<file path="src/rtl/cla_wide_seq_if.sv">
//------------------------------------------------------------------------------
// Module : cla_wide_seq_if
// Brief  : Request/result bundle for the limb-serial wide adder/subtractor.
// Rev    : 1.0 - initial release
//------------------------------------------------------------------------------
`default_nettype none

interface cla_wide_seq_if #(
  parameter int W = 64
);
  logic         start;
  logic         sub;
  logic [W-1:0] A;
  logic [W-1:0] B;
  logic         Cin;
  logic         busy;
  logic         done;
  logic [W-1:0] S;
  logic         Cout;
  logic         ovf;

  modport master (
    output start, sub, A, B, Cin,
    input  busy, done, S, Cout, ovf
  );

  modport slave (
    input  start, sub, A, B, Cin,
    output busy, done, S, Cout, ovf
  );
endinterface

`default_nettype wire

</file>
<file path="src/rtl/cla_wide_seq.sv">
//------------------------------------------------------------------------------
// Module : cla / cla_wide_seq
// Brief  : W-bit add/sub computed one 16-bit limb per clock through one CLA.
// Rev    : 1.0 - initial release
//------------------------------------------------------------------------------
`default_nettype none

module cla #(
  parameter int N = 16
) (
  input  logic [N-1:0] a,
  input  logic [N-1:0] b,
  input  logic         cin,
  output logic [N-1:0] sum,
  output logic         cout
);
  localparam int BLKS = N / 4;

  logic [N-1:0] w_p;
  logic [N-1:0] w_g;
  logic [N-1:0] w_c;
  logic         w_cb;
  logic [3:0]   w_bp;
  logic [3:0]   w_bg;

  assign w_p = a ^ b;
  assign w_g = a & b;

  // Full lookahead inside each 4-bit block; block carries ripple between blocks.
  always_comb begin
    w_c  = '0;
    w_cb = cin;
    w_bp = '0;
    w_bg = '0;
    for (int k = 0; k < BLKS; k++) begin
      w_bp         = w_p[4*k +: 4];
      w_bg         = w_g[4*k +: 4];
      w_c[4*k]     = w_cb;
      w_c[4*k + 1] = w_bg[0] | (w_bp[0] & w_cb);
      w_c[4*k + 2] = w_bg[1] | (w_bp[1] & w_bg[0]) | (w_bp[1] & w_bp[0] & w_cb);
      w_c[4*k + 3] = w_bg[2] | (w_bp[2] & w_bg[1]) | (w_bp[2] & w_bp[1] & w_bg[0])
                   | (w_bp[2] & w_bp[1] & w_bp[0] & w_cb);
      w_cb         = w_bg[3] | (w_bp[3] & w_bg[2]) | (w_bp[3] & w_bp[2] & w_bg[1])
                   | (w_bp[3] & w_bp[2] & w_bp[1] & w_bg[0])
                   | (w_bp[3] & w_bp[2] & w_bp[1] & w_bp[0] & w_cb);
    end
  end

  assign sum  = w_p ^ w_c;
  assign cout = w_cb;
endmodule

module cla_wide_seq #(
  parameter int W = 64
) (
  input  logic           clk,
  input  logic           rst,
  cla_wide_seq_if.slave  bus
);
  localparam int LIMBS = W / 16;
  localparam int IW    = (LIMBS > 1) ? $clog2(LIMBS) : 1;

  typedef enum logic [1:0] {
    IDLE = 2'd0,
    RUN  = 2'd1,
    DONE = 2'd2
  } state_t;

  state_t         r_state;
  state_t         w_next;
  logic [W-1:0]   r_a;
  logic [W-1:0]   r_b;
  logic [W-1:0]   r_s;
  logic           r_carry;
  logic           r_cout;
  logic           r_ovf;
  logic [IW-1:0]  r_idx;
  logic           w_accept;
  logic           w_last;
  logic [15:0]    w_a_limb;
  logic [15:0]    w_b_limb;
  logic [15:0]    w_sum;
  logic           w_cout;

  assign w_accept = bus.start && ((r_state == IDLE) || (r_state == DONE));
  assign w_last   = (r_idx == IW'(LIMBS - 1));

  always_ff @(posedge clk) begin
    if (rst) r_state <= IDLE;
    else     r_state <= w_next;
  end

  always_comb begin
    w_next = r_state;
    case (r_state)
      IDLE:    if (bus.start) w_next = RUN;
      RUN:     if (w_last)    w_next = DONE;
      DONE:    w_next = bus.start ? RUN : IDLE;
      default: w_next = IDLE;
    endcase
  end

  always_comb begin
    w_a_limb = '0;
    w_b_limb = '0;
    for (int k = 0; k < LIMBS; k++) begin
      if (r_idx == IW'(k)) begin
        w_a_limb = r_a[16*k +: 16];
        w_b_limb = r_b[16*k +: 16];
      end
    end
  end

  cla #(.N(16)) u_cla (
    .a    (w_a_limb),
    .b    (w_b_limb),
    .cin  (r_carry),
    .sum  (w_sum),
    .cout (w_cout)
  );

  // B is conditioned at capture so the limb loop is a plain add.
  always_ff @(posedge clk) begin
    if (rst) begin
      r_a     <= '0;
      r_b     <= '0;
      r_s     <= '0;
      r_carry <= 1'b0;
      r_cout  <= 1'b0;
      r_ovf   <= 1'b0;
      r_idx   <= '0;
    end else if (w_accept) begin
      r_a     <= bus.A;
      r_b     <= bus.sub ? ~bus.B : bus.B;
      r_carry <= bus.Cin;
      r_idx   <= '0;
    end else if (r_state == RUN) begin
      for (int k = 0; k < LIMBS; k++) begin
        if (r_idx == IW'(k)) r_s[16*k +: 16] <= w_sum;
      end
      r_carry <= w_cout;
      if (w_last) begin
        r_cout <= w_cout;
        r_ovf  <= (r_a[W-1] == r_b[W-1]) && (w_sum[15] != r_a[W-1]);
      end else begin
        r_idx <= r_idx + IW'(1);
      end
    end
  end

  assign bus.busy = (r_state == RUN);
  assign bus.done = (r_state == DONE);
  assign bus.S    = r_s;
  assign bus.Cout = r_cout;
  assign bus.ovf  = r_ovf;
endmodule

`default_nettype wire

</file>
<file path="src/flat_wrapper.sv">
// flat-port wrapper written by rule: the top's interface ports become plain ports
module cla_wide_seq_flat 
#(
  parameter int W = 64
)
  (clk, rst, bus_start, bus_sub, bus_A, bus_B, bus_Cin, bus_busy, bus_done, bus_S, bus_Cout, bus_ovf);
  cla_wide_seq_if #(.W(W)) bus_i ();
  input  logic clk;
  input  logic rst;
  input wire logic [$bits(bus_i.start)-1:0] bus_start;
  input wire logic [$bits(bus_i.sub)-1:0] bus_sub;
  input wire logic [$bits(bus_i.A)-1:0] bus_A;
  input wire logic [$bits(bus_i.B)-1:0] bus_B;
  input wire logic [$bits(bus_i.Cin)-1:0] bus_Cin;
  output wire logic [$bits(bus_i.busy)-1:0] bus_busy;
  output wire logic [$bits(bus_i.done)-1:0] bus_done;
  output wire logic [$bits(bus_i.S)-1:0] bus_S;
  output wire logic [$bits(bus_i.Cout)-1:0] bus_Cout;
  output wire logic [$bits(bus_i.ovf)-1:0] bus_ovf;
  assign bus_i.start = bus_start;
  assign bus_i.sub = bus_sub;
  assign bus_i.A = bus_A;
  assign bus_i.B = bus_B;
  assign bus_i.Cin = bus_Cin;
  assign bus_busy = bus_i.busy;
  assign bus_done = bus_i.done;
  assign bus_S = bus_i.S;
  assign bus_Cout = bus_i.Cout;
  assign bus_ovf = bus_i.ovf;
  cla_wide_seq #(.W(W)) u_core (.clk(clk), .rst(rst), .bus(bus_i));
endmodule
</file>
<file path="config.mk">
export PLATFORM = ihp-sg13g2
export DESIGN_NAME = cla_wide_seq_flat
export DESIGN_NICKNAME = d
export VERILOG_FILES = /design/src/rtl/cla_wide_seq_if.sv /design/src/rtl/cla_wide_seq.sv /design/src/flat_wrapper.sv
export SDC_FILE = /design/constraint.sdc
export NUM_CORES = 1
export LEC_CHECK = 0
export BUFFER_PORTS_ARGS = -buffer_cell sg13g2_buf_2
export CAP_MARGIN = 10
export CELL_PAD_IN_SITES_DETAIL_PLACEMENT = 1
export CELL_PAD_IN_SITES_GLOBAL_PLACEMENT = 2
export CORE_ASPECT_RATIO = 0.6
export CORE_UTILIZATION = 34
export DETAILED_ROUTE_END_ITERATION = 16
export PLACE_DENSITY = 0.79
export SYNTH_ARGS = -nofsm -noshare
export SYNTH_HDL_FRONTEND = slang
export SYNTH_HIERARCHICAL = 1
export SYNTH_SLANG_ARGS = --single-unit
</file>
<file path="constraint.sdc">
create_clock -name clk -period 2.46 [get_ports clk]
set_input_delay 0.246 -clock clk [delete_from_list [all_inputs] [get_ports clk]]
set_output_delay 0.246 -clock clk [all_outputs]
set_load 0.01 [all_outputs]
</file>
; Word level (Yosys, flattened, before mapping)
; Cells that the tools add are included.
[classes]
add_sub_neg = 1
eq_ne = 9
muxes = 15
bitwise_logic = 110
reduce_logical = 13
[op_table]
columns = operator, count
row1 = 16-bit two-way mux, 8
row2 = 1-bit bitwise AND, 64
row3 = 64-bit two-way mux, 1
row4 = 64-bit NOT, 1
row5 = 1-bit bitwise OR, 40
row6 = 16-bit XOR, 2
row7 = 16-bit bitwise AND, 1
row8 = 3-bit AND reduction, 4
row9 = "2-bit == test, second input constant", 3
row10 = 2-bit one-hot mux with 3 select lines, 1
row11 = "2-bit by 1-bit == test with 1-bit output, second input constant", 2
row12 = 2-bit logical NOT, 2
row13 = 2-bit two-way mux, 2
row14 = 2-bit AND reduction, 2
row15 = 1-bit two-way mux, 3
row16 = "2-bit by 1-bit adder with 2-bit output, second input constant", 1
row17 = 1-bit logical AND, 2
row18 = "2-bit by 1-bit inequality test with 1-bit output, second input constant", 1
row19 = "2-bit inequality test, second input constant", 1
row20 = 1-bit NOT, 2
row21 = 2-bit nonzero test, 1
row22 = 2-bit OR reduction, 1
row23 = 1-bit == test, 1
row24 = 1-bit logical OR, 1
row25 = 1-bit inequality test, 1
[word_totals]
register_bits = 199
in_bits = 133
output_inout_bits = 68

; Depth between registers and ports, before layout
; Gate-level depths: netlist (run 1).
[logic_depth]
word_depth = 20
depth_mapped = 17
mapped_depth_nobuf = 14

; By module
; Netlist (run 1), hierarchy kept.
[modules_own_cells]
columns = mod, instances, cells_each, area_per_inst_um2, seq_area_each_um2
row1 = cla_wide_seq, 1, 990, 17739.4, 9748.8
row2 = cla, 1, 125, 1331.6, 0.0

; Least setup slack after synthesis (run 1)
; Ideal clock, no wire load.
[synth_path]
path_type = reg-to-reg
start = reg u_core.r_idx[0]
end = reg u_core.r_ovf, in the netlist u_core/bus.ovf
t_arrival_ns = 2.441
required_ns = 2.331
setup_slack_ns = -0.109
path_stages_with_launch = 17
path_buffers = 2
synth_period_minus_slack_ns = 2.569
path_cell_list = dfrbpq_1 > buf_8 > buf_1 > mux4_1 > o21ai_1 > a21o_1 > and3_1 > a221oi_1 > or3_1 > a221oi_1 > nor3_1 > o21ai_1 > xnor2_1 > inv_1 > nor3_1 > nor3_1 > nor3_1
[synth_between]
word_cells_on_any_way = 59
[synth_rtl]
columns = item, line
row1 = "start, declared", cla_wide_seq.sv:77  ; logic [IW-1:0] r_idx;
row2 = "start signal, assigned", cla_wide_seq.sv:146  ; r_idx <= r_idx + IW'(1);
row3 = 2-bit logical NOT, cla_wide_seq.sv:107  ; if (r_idx == IW'(k)) begin
row4 = 16-bit two-way mux (3 in series), cla_wide_seq.sv:107
row5 = 16-bit two-way mux *, cla_wide_seq.sv:107
row6 = via u_core.w_a_limb[0], cla_wide_seq.sv:80  ; logic [15:0] w_a_limb;
row7 = 16-bit bitwise AND or 16-bit XOR (tied branches), "cla_wide_seq.sv:27, cla_wide_seq.sv:26"
row8 = 1-bit bitwise AND (on tied branches), "cla_wide_seq.sv:44, cla_wide_seq.sv:45"
row9 = 1-bit bitwise OR or 1-bit bitwise AND (tied branches), "cla_wide_seq.sv:44, cla_wide_seq.sv:45"
row10 = 1-bit bitwise OR *, cla_wide_seq.sv:45  ; | (w_bp[3] & w_bp[2] & w_bp[1] & w_bp[0] & w_cb);
row11 = [2 not listed], -
row12 = 1-bit bitwise AND *, cla_wide_seq.sv:45
row13 = 1-bit bitwise OR *, cla_wide_seq.sv:45
row14 = 1-bit bitwise AND *, cla_wide_seq.sv:42  ; | (w_bp[2] & w_bp[1] & w_bp[0] & w_cb);
row15 = 1-bit bitwise OR *, cla_wide_seq.sv:42
row16 = 16-bit XOR *, cla_wide_seq.sv:49  ; assign sum = w_p ^ w_c;
row17 = via u_core.w_sum[15], cla_wide_seq.sv:82  ; logic [15:0] w_sum;
row18 = 1-bit inequality test *, cla_wide_seq.sv:144  ; r_ovf <= (r_a[W-1] == r_b[W-1]) && (w_sum[15] != r_a[W-1]);
row19 = 1-bit logical AND *, cla_wide_seq.sv:144
row20 = "end signal, assigned", cla_wide_seq.sv:144
row21 = "end, declared", cla_wide_seq.sv:76  ; logic r_ovf;
; Mark *: on every way through the listed nets, which the timed path passes. The rest lies on a longest branch.
; A chain may end at the register's enable or synchronous reset.

; Worst setup path in the final report (run 1)
; Same ends and word-level chain as after synthesis.

==> impl_metrics.toml, run 1 <==
[status]
run_status = "complete, but fails checks"
failed_checks = "fanout limit"

[floorplan]
io_pins = 201
die_width_microns = 341
fp.dieArea_sq_um = 74400
initial_utilization_pct = 34.4
core_area_sq_um = 55400
placement_rows = 48
die-height_microns = 218
tap_cells = 0

[logic_synthesis]
synthesis.yosys.warnings = 5
syn_area_per_cell_sq_um = 17.1
yosysTopAreaCell = "sg13g2_dfrbpq_1"
synth_cell_type_count = 37
synth_sequential_area_ratio_pct = 51.1
post_synth_inst_count = 1115
total_standard_cell_area_after_synthesis_sq_um = 19100
post_synthesis_sequential_element_count = 199
synthDominantCellAreaShare_pct = 51.1
yosys-top-cells-area = "sg13g2_dfrbpq_1 51%, sg13g2_nand2_1 10%, sg13g2_mux4_1 6.4%"

[route]
detailroute.wirelength.metal4_microns = 417
detail_route.iter0.violations = 360
route.detailed.vias_per_inst = 5.38
wirelength_metal2_mm = 25.5
route.final.wire_length_mm = 50.0
metal3_wirelength_mm = 24.0
drt-pass1-iter-count = 4
routed_wire_length_per_instance_microns = 30.3
drtAntennaViolNets = 0
drc = 0
vias = 8871

[critical_path]
longest_individual_stage_delay_on_the_worst_path_ns = 0.26
crit_chain = "buf_8 > mux4_1 > o21ai_1 > a21oi_2 > o21ai_1 > a221oi_1 > buf_2 > or3_1 > a221oi_1 > nor3_2 > o21ai_1 > xnor2_1 > inv_1 > and3_1 > nor3_2 > nor3_2"
path_buf_inv = 3
gate_family_responsible_for_the_most_delay_along_the_worst_path = "compound AO/OA/AOI/OAI gates"
cp-start-kind = "register"
crit_path_top_delay_cell = "sg13g2_mux4_1"
cp_required_ns = 2.63
worstSetupEndpointType = "register"
critPathKind = "register to register"
critPathArrivalTime_ns = 2.57
worst-path-max-fanout = 7

[cts]
clk-insertion-delay-late_ns = 0.30
numCtsBuffers = 49
clk_root_buffer_cell = "sg13g2_buf_16"
cts.reportedPaths.clkPinSlew_ns = 0.02
cts-root-to-sink-buffers = 3
tritoncts = "built"
cts.hold.buffers_added = 0
htree_levels = 5
clock_sinks = 199

[final_layout]
finish.net_count = 1777
final_layout_size_suffix_gt1_share_pct = 18.7
insertedDiodeCount = 0
syn_to_final_growth_pct = 31.4
n_fill_cell = 3780

[sta]
slew_headroom_pct = 80.4
max_freq_ghz = 0.417
min_period_ns = 2.40
report.final.setup_viol = 0
timing.final.max_slew_violations = 0
setup_total_negative_slack_ns = 0
rsz0062_at_grt = "yes"
report.final.hold_viol_count = 0
timing.clock.skew_ns = 0.00731
worst_slew_pin_slew_ns = 0.491
drv_fanout = 1
finalCritPeriodShare_pct = 97.5

[place]
numPortBuffers = 200
gpl.final_weighted_congestion = 0.532
dp.final_hpwl_mm = 40.9

[power]
peak_vdd_ir_mv = 7.82
totalPowerFinal_mw = 9.64
power_density_nw_per_um2 = 385
p_leak_nw = 1900

[global_route]
wire_length_of_the_first_global_routing_pass_mm = 74.3
globalRouteOverflowTotal = 0
grt_start_max_net_pins = 17
first_global_vias = 9932
globalRouteTotalUtil_pct = 8.78
antenna_found_initial = 0

[flow_run]
drv_cap = 0

[hold_path]
timing.hold.worst.class = "input pin to register"
-- tightest hold or removal path, cell delays in order --
cell,delay [ns]
sg13g2_buf_2,0.06
sg13g2_nand2_1,0.03
sg13g2_a21oi_1,0.05
-- Yosys cell counts (all sizes together) --
| cell | count |
|---|---|
| and2 | 1 |
| nand2 | 271 |
| inv | 11 |
| nor2 | 142 |
| a21oi | 143 |
| a21o | 7 |
| and3 | 3 |
| or3 | 2 |
| dfrbpq | 199 |
| nand4 | 1 |
| buf | 85 |
| a22oi | 5 |
| xnor2 | 21 |
| or2 | 4 |
| a221oi | 4 |
| nor3 | 74 |
| tiehi | 1 |
| nand2b | 2 |
| o21ai | 16 |
| xor2 | 75 |
| mux2 | 1 |
| nand3b | 3 |
| nor2b | 6 |
| nand3 | 4 |
| mux4 | 32 |
| or4 | 1 |
| nor4 | 1 |
-- through the flow --
stage               std cells  utilization [%]  cell area [sq um]  setup slack [ns]  hold slack, ns
floorplan                1313                -              20500           0.00359           0.277
global placement         1567             40.6              22500            0.0564           0.289
detailed placement       1567             40.6              22500           -0.0542           0.290
CTS                      1624             44.7              24800           0.00669          0.0818
global route             1649             45.2              25100           -0.0682          0.0939
finish                   1649             45.2              25100            0.0610           0.129
-- final timing paths --
check / start / to / slack (ns) / cells past startpoint
worst max register to register: u_core/r_idx[0]$_SDFFE_PP0P_ / u_core/bus.ovf$_SDFFE_PP0P_ / 0.06 / 16
worst max-delay path: u_core/r_idx[0]$_SDFFE_PP0P_ / u_core/bus.ovf$_SDFFE_PP0P_ / 0.06 / 16
worst min register to register: u_core/bus.S[35]$_SDFFE_PP0P_ / u_core/bus.S[35]$_SDFFE_PP0P_ / 0.29 / 2
worst min-delay path: bus_A[40] / u_core/r_a[40]$_SDFFE_PP0P_ / 0.13 / 3
-- cell type report --
class / instances / area, sq um / share of cell area (%)
Clock buffer: 49 / 2220 / 8.87
Clock inverter: 7 / 38.1 / 0.152
Inverter: 11 / 61.7 / 0.246
Multi-Input combinational cell: 819 / 8390 / 33.5
Sequential cell: 199 / 9750 / 38.9
Tie cell: 199 / 1440 / 5.76
Timing Repair Buffer: 365 / 3150 / 12.6
-- metal layers --
layer / up-vias / part of all wire [%] / GRT usage [%]
Metal1: 4763 / - / -
Metal2: 4025 / 51 / 20.2
Metal4: 2 / 0.83 / 0.00574
Metal5: - / 0.20 / 0.0642
Metal3: 81 / 48 / 15.3
-- sequential cells by signal (all words and copies together) (netlist names) --
name	count
u_core/bus.S	64
u_core/r_a	64
u_core/r_b	64
u_core/r_idx	2
u_core/r_state	2
u_core/bus.Cout	1
u_core/bus.ovf	1
u_core/r_carry	1
-- cells by family after synthesis --
kind of cell / synth area share (%)
simple gates: 21.1
xor+xnor: 7.31
compound gates: 8.90
flops: 51.1
mux: 6.50
buf+inv: 5.04
other cells: 0.0381
-- cell usage in the layout (no fill, tap or decap), types with 16 or more instances in the layout --
master,netlist,routed
sg13g2_a21oi_1,133,132
sg13g2_nor3_1,72,68
sg13g2_xnor2_1,21,21
sg13g2_nor2_1,142,142
sg13g2_xor2_1,75,75
sg13g2_buf_1,31,141
sg13g2_inv_1,10,17
sg13g2_mux4_1,32,32
sg13g2_dfrbpq_1,199,197
sg13g2_tiehi,1,199
sg13g2_buf_16,0,49
sg13g2_nand2_1,262,262
sg13g2_buf_2,35,215
sg13g2_o21ai_1,16,16
-- power breakdown --
group          switching, mW  internal (mW)
clock network           1.17           2.89
registers             0.0881           4.61
logic                  0.516          0.359
total                   1.78           7.86
-- timing repair --
item                                    in CTS  in global routing
endpoints found under the setup margin       5                 27
gates resized for setup                      1                 17
pin swaps                                    1                 19
setup buffers                                1                 25
Note: power is estimated with default switching activity, not from simulation.
==> run 2, diff against run 1 <==
--- a/config.mk
+++ b/config.mk
@@ -13,6 +13,7 @@
 export CORE_UTILIZATION = 34
 export DETAILED_ROUTE_END_ITERATION = 16
 export PLACE_DENSITY = 0.79
+export REMOVE_ABC_BUFFERS = 1
 export SYNTH_ARGS = -nofsm -noshare
 export SYNTH_HDL_FRONTEND = slang
 export SYNTH_HIERARCHICAL = 1
==> run 2 against run 1 <==
Against the previous run:
- the flow still finishes with violations (fanout limit)
- worst setup slack got worse by 0.018 ns
- non-clock buffer count decreased by 2
- hold slack got worse by 0.011 ns
- largest cell class unchanged
- total power decreased by 0.41%
- global-route usage decreased by 0.55 points
- sequential cell count unchanged
==> impl_metrics.toml, run 2 (synthesis results as in run 1) <==
[sta]
max_freq_ghz = 0.414
report.final.setup_viol = 0
min_period_ns = 2.42
rsz0062_at_grt = "yes"
setup_total_negative_slack_ns = 0
timing.final.max_slew_violations = 0
report.final.hold_viol_count = 0
drv_fanout = 1
slew_headroom_pct = 79.6
fin_hold_ws_ns = 0.119
timing.clock.skew_ns = 0.00631
worst_slew_pin_slew_ns = 0.513
finalCritPeriodShare_pct = 98.2

[power]
switchingPower_mw = 1.74
peak_vdd_ir_mv = 4.58
p_leak_nw = 1890
power_density_nw_per_um2 = 383
comb_power_share_pct = 8.9
power.sequential.fraction_pct = 48.7
totalPowerFinal_mw = 9.60
pwr-share-clk_pct = 42.5
swShare_pct = 18.1
p_int_mw = 7.86

[final_layout]
final_layout_size_suffix_gt1_share_pct = 19.4
final_common_cell = "sg13g2_nand2_1"
syn_to_final_growth_pct = 31.5
final_cell_mix = "258 x sg13g2_nand2_1, 218 x sg13g2_buf_2, 199 x sg13g2_tiehi"
finish.net_count = 1775
final_design_area_no_fill_sq_um = 25100
stdcell_count = 1647
insertedDiodeCount = 0

[global_route]
grt_start_max_net_pins = 17
globalRouteTotalUtil_pct = 8.23
wire_length_of_the_first_global_routing_pass_mm = 70.6
globalRouteOverflowTotal = 0
first_global_vias = 9795
antenna_found_initial = 0

[floorplan]
die-height_microns = 218
placement_rows = 48
die_width_microns = 341
tap_cells = 0
initial_utilization_pct = 34.4
io_pins = 201
core_area_sq_um = 55400
fp.dieArea_sq_um = 74400

[critical_path]
rr_startpoint = "u_core/r_idx[0]$_SDFFE_PP0P_"
critical_path.startpoint = "u_core/r_idx[0]$_SDFFE_PP0P_"
worstSetupPathDepth = 18
longest_individual_stage_delay_on_the_worst_path_ns = 0.27
critPathArrivalTime_ns = 2.59
worst_path_most_repeated_cell = "sg13g2_o21ai_1"
cp-start-kind = "register"
reg2reg_depth = 18
crit_path_top_delay_cell = "sg13g2_mux4_1"
critPathKind = "register to register"
gate_family_responsible_for_the_most_delay_along_the_worst_path = "compound AO/OA/AOI/OAI gates"
worst-r2r-setup-slack_ns = 0.04
cp_required_ns = 2.63
worstSetupEndpointType = "register"
critical_register_to_register_path_endpoint = "u_core/r_carry$_SDFFE_PP0P_"
worst-path-max-fanout = 4
path_buf_inv = 5
crit_chain = "buf_8 > mux4_1 > o21ai_1 > buf_2 > a21oi_2 > o21ai_1 > a221oi_1 > buf_2 > or3_1 > a221oi_1 > nor3_2 > o21ai_1 > buf_1 > o21ai_1 > buf_2 > mux2_2 > nor2_2 > nor3_1"

[place]
place_inst = 1570
dp.final_hpwl_mm = 37.4
gpl.final_weighted_congestion = 0.529
post_dp_cell_area_sq_um = 22500
numPortBuffers = 200

[cts]
numCtsBuffers = 49
clk-insertion-delay-late_ns = 0.30
tritoncts = "built"
htree_levels = 5
cts.hold.buffers_added = 0
cts-root-to-sink-buffers = 3
clock_sinks = 199
cts.reportedPaths.clkPinSlew_ns = 0.02
clk_root_buffer_cell = "sg13g2_buf_16"

[route]
route.detailed.vias_per_inst = 5.28
routed_wire_length_per_instance_microns = 28.5
detail_route.iter0.violations = 303
drc = 0
drtAntennaViolNets = 0
vias = 8697
drt-pass1-iter-count = 4
route.final.wire_length_mm = 47.0

[hold_path]
holdPathEnd = "u_core/r_a[25]$_SDFFE_PP0P_"
hold_path_startpoint = "bus_A[25]"
timing.hold.worst.class = "input pin to register"
worstHoldPathCells = 3

[flow_run]
drv_cap = 0

[status]
run_status = "complete, but fails checks"
failed_checks = "fanout limit"
run 2: changes by cell type in the layout (fill, tap and decap cells not counted), sizes merged:
cell | before | now
buf | 414 | 412
run 2: tightest hold or removal path, stage by stage:
cell,delay [ns]
sg13g2_buf_2,0.06
sg13g2_nand2_1,0.03
sg13g2_a21oi_1,0.05
run 2: final cells by class:
cell class | count | area (sq um)
inverter | 11 | 61.7
fill | 3817 | 30300
clock buffer | 49 | 2220
clock inverter | 7 | 38.1
multi-input combinational | 819 | 8420
sequential | 199 | 9750
timing repair buffer | 363 | 3140
tie | 199 | 1440
run 2: metal layers:
| metal | global-route usage (%) | routed length [microns] | up-vias |
|---|---|---|---|
| Metal1 | - | - | 4776 |
| Metal2 | 19.7 | 25500 | 3893 |
| Metal3 | 13.8 | 21300 | 28 |
| Metal4 | 0 | 135 | 0 |
| Metal5 | 0 | 0 | - |
run 2: worst max path at each step:
stage	end
after detailed placement	u_core/bus.ovf$_SDFFE_PP0P_
after global placement	u_core/bus.ovf$_SDFFE_PP0P_
after global routing	u_core/r_carry$_SDFFE_PP0P_
after CTS	u_core/bus.ovf$_SDFFE_PP0P_
final	u_core/r_carry$_SDFFE_PP0P_
after floorplan	u_core/r_carry$_SDFFE_PP0P_
run 2: timing repair:
action                                  4_1_cts  5_1_grt
pin swaps                                     2       20
endpoints found under the setup margin        9       20
resized for setup                             1       18
setup buffers                                 4       17
run 2: per-stage QoR:
stage               util (%)  setup WS (ns)
floorplan                  -         -0.682
global placement        40.7        0.00458
detailed placement      40.7        -0.0592
CTS                     44.8        -0.0225
global route            45.3         -0.115
finish                  45.3         0.0433
run 2: power by group through the flow:
stage               sequential, mW  combinational [mW]  clock (mW)
finish                        4.67               0.851        4.07
global route                  4.69               0.956        4.26
CTS                           4.67               0.832        4.13
detailed placement            4.70               0.824           0
global placement              4.70               0.809           0
floorplan                     4.69               0.502           0
==> run 3, diff against run 2 <==
--- a/config.mk
+++ b/config.mk
@@ -12,6 +12,7 @@
 export CORE_ASPECT_RATIO = 0.6
 export CORE_UTILIZATION = 34
 export DETAILED_ROUTE_END_ITERATION = 16
+export GPL_TIMING_DRIVEN = 0
 export PLACE_DENSITY = 0.79
 export REMOVE_ABC_BUFFERS = 1
 export SYNTH_ARGS = -nofsm -noshare
==> run 3 against run 2 <==
Against the previous run:
- the flow finishes with violations (fanout limit, setup timing)
- hold slack improved by 0.0013 ns
- combinational power increased by 5.3%
- sequential cell count unchanged
- fmax decreased by 5.9%
- global-route usage increased by 0.54 points
- clock skew increased by 0.0018 ns
- clock power increased by 1%
- largest cell class unchanged
- worst setup slack got worse by 0.15 ns
- first-iteration DRC count increased by 5.3%
==> impl_metrics.toml, run 3 (synthesis results as in run 1) <==
[status]
run_status = "complete, but fails checks"
failed_checks = "fanout limit, setup timing"

[global_route]
grt_start_max_net_pins = 17
first_global_vias = 9970
globalRouteTotalUtil_pct = 8.78
grt.metal4_usage_pct = 0
grt_use_metal3_pct = 14.4
wire_length_of_the_first_global_routing_pass_mm = 74.7
antenna_found_initial = 0
grt.metal2_usage_pct = 21.4
global_route.peak_usage_layer = "Metal2"
globalRouteOverflowTotal = 0

[critical_path]
rr_startpoint = "u_core/r_idx[0]$_SDFFE_PP0P_"
worst-path-max-fanout = 4
critical_path.startpoint = "u_core/r_idx[0]$_SDFFE_PP0P_"
path_buf_inv = 6
longest_individual_stage_delay_on_the_worst_path_ns = 0.27
critPathKind = "register to register"
cp-start-kind = "register"
crit_path_top_delay_cell = "sg13g2_mux4_1"
gate_family_responsible_for_the_most_delay_along_the_worst_path = "compound AO/OA/AOI/OAI gates"
critPathArrivalTime_ns = 2.74
cp_required_ns = 2.63
worstSetupEndpointType = "register"
crit_chain = "buf_16 > buf_16 > mux4_1 > buf_2 > o21ai_1 > a21o_1 > and3_1 > a221oi_1 > buf_2 > or3_1 > a221oi_1 > nor3_2 > o21ai_1 > buf_1 > o21ai_1 > buf_2 > mux2_2 > nor2_2 > nor3_2"

[final_layout]
multiInputGateArea_sq_um = 8510
seqCellArea_sq_um = 9750
finish.net_count = 1782
syn_to_final_growth_pct = 33.3
insertedDiodeCount = 0
n_fill_cell = 3783
final_common_cell = "sg13g2_nand2_1"
final_layout_size_suffix_gt1_share_pct = 20.6
final_cell_mix = "250 x sg13g2_nand2_1, 210 x sg13g2_buf_2, 199 x sg13g2_tiehi"

[route]
route.final.wire_length_mm = 50.0
detailroute.wirelength.metal4_microns = 415
route.detailed.vias_per_inst = 5.33
drc = 0
vias = 8818
wirelength_metal2_mm = 27.4
detail_route.iter0.violations = 319
metal3_wirelength_mm = 22.2
drtAntennaViolNets = 0
drt-pass1-iter-count = 4
routed_wire_length_per_instance_microns = 30.2

[cts]
clk_root_buffer_cell = "sg13g2_buf_16"
clk-insertion-delay-late_ns = 0.30
cts.hold.buffers_added = 0
cts-root-to-sink-buffers = 3
numCtsBuffers = 49
tritoncts = "built"
clock_sinks = 199
htree_levels = 5
cts.reportedPaths.clkPinSlew_ns = 0.02

[sta]
report.final.hold_viol_count = 0
timing.final.max_slew_violations = 0
max_freq_ghz = 0.389
report.final.setup_viol = 7
timing.clock.skew_ns = 0.00809
rsz0062_at_grt = "yes"
fin_hold_ws_ns = 0.120
min_period_ns = 2.57
finalWorstSetupSlack_ns = -0.108
finalCritPeriodShare_pct = 104
drv_fanout = 1
slew_headroom_pct = 84.1
worst_slew_pin_slew_ns = 0.398

[floorplan]
die_width_microns = 341
placement_rows = 48
initial_utilization_pct = 34.4
tap_cells = 0
die-height_microns = 218
core_area_sq_um = 55400
fp.dieArea_sq_um = 74400
io_pins = 201

[hold_path]
hold_path_startpoint = "bus_A[55]"
timing.hold.worst.class = "input pin to register"

[place]
dp.final_hpwl_mm = 39.0
gpl.final_weighted_congestion = 0.530
numPortBuffers = 200

[power]
totalPowerFinal_mw = 9.67
peak_vdd_ir_mv = 4.59
p_leak_nw = 1890
power_density_nw_per_um2 = 380

[flow_run]
drv_cap = 0
## run 3: cell types whose count changed in the layout (fill, tap and decap cells not counted), sizes merged
cell  delta
buf      +7
## run 3: worst paths after layout
path,end,slack (ns),cells after the start
max reg2reg,u_core/r_carry$_SDFFE_PP0P_,-0.11,19
min reg2reg,u_core/bus.S[45]$_SDFFE_PP0P_,0.30,2
max,u_core/r_carry$_SDFFE_PP0P_,-0.11,19
min,u_core/r_a[55]$_SDFFE_PP0P_,0.12,3
## run 3: stage by stage
step / TNS, ns / area, sq um / setup slack [ns] / std cells / util, %
2_1_floorplan: -94.07 / 19600 / -0.682 / 1228 / -
3_3_place_gp: -441.22 / 21400 / -3.00 / 1428 / 38.7
3_5_place_dp: -45.52 / 22300 / -1.38 / 1551 / 40.3
4_1_cts: -0.280 / 25100 / -0.0681 / 1639 / 45.3
5_1_grt: -4.41 / 25400 / -0.351 / 1654 / 45.9
6_report: -0.450 / 25400 / -0.108 / 1654 / 45.9
## run 3: cell type report
cell class | instances | area share (%)
multi-input cells | 819 | 33.5
clock inverters | 7 | 0.150
flip-flops and latches | 199 | 38.4
tie cells | 199 | 5.68
repair buffers | 370 | 13.3
clock buffers | 49 | 8.74
inverters | 11 | 0.243
## run 3: worst min-delay path: stages
cell	delay, ns
sg13g2_buf_2	0.06
sg13g2_nand2_1	0.03
sg13g2_a21oi_1	0.05
## run 3: what timing repair did
item | 4_1_cts | 5_1_grt
pin swaps | 18 | 33
endpoints found under the setup margin | 55 | 26
setup buffers | 33 | 17
resized for setup | 31 | 35
## run 3: power by group
group          internal (mW)  switching, mW
logic                  0.381          0.514
clock network           2.89           1.21
registers               4.60         0.0613
total                   7.88           1.79
## run 3: routing by layer
metal | vias up | share of wire (%)
Metal1 | 4769 | -
Metal2 | 3994 | 55
Metal4 | 0 | 0.83
Metal5 | - | 0
Metal3 | 55 | 44
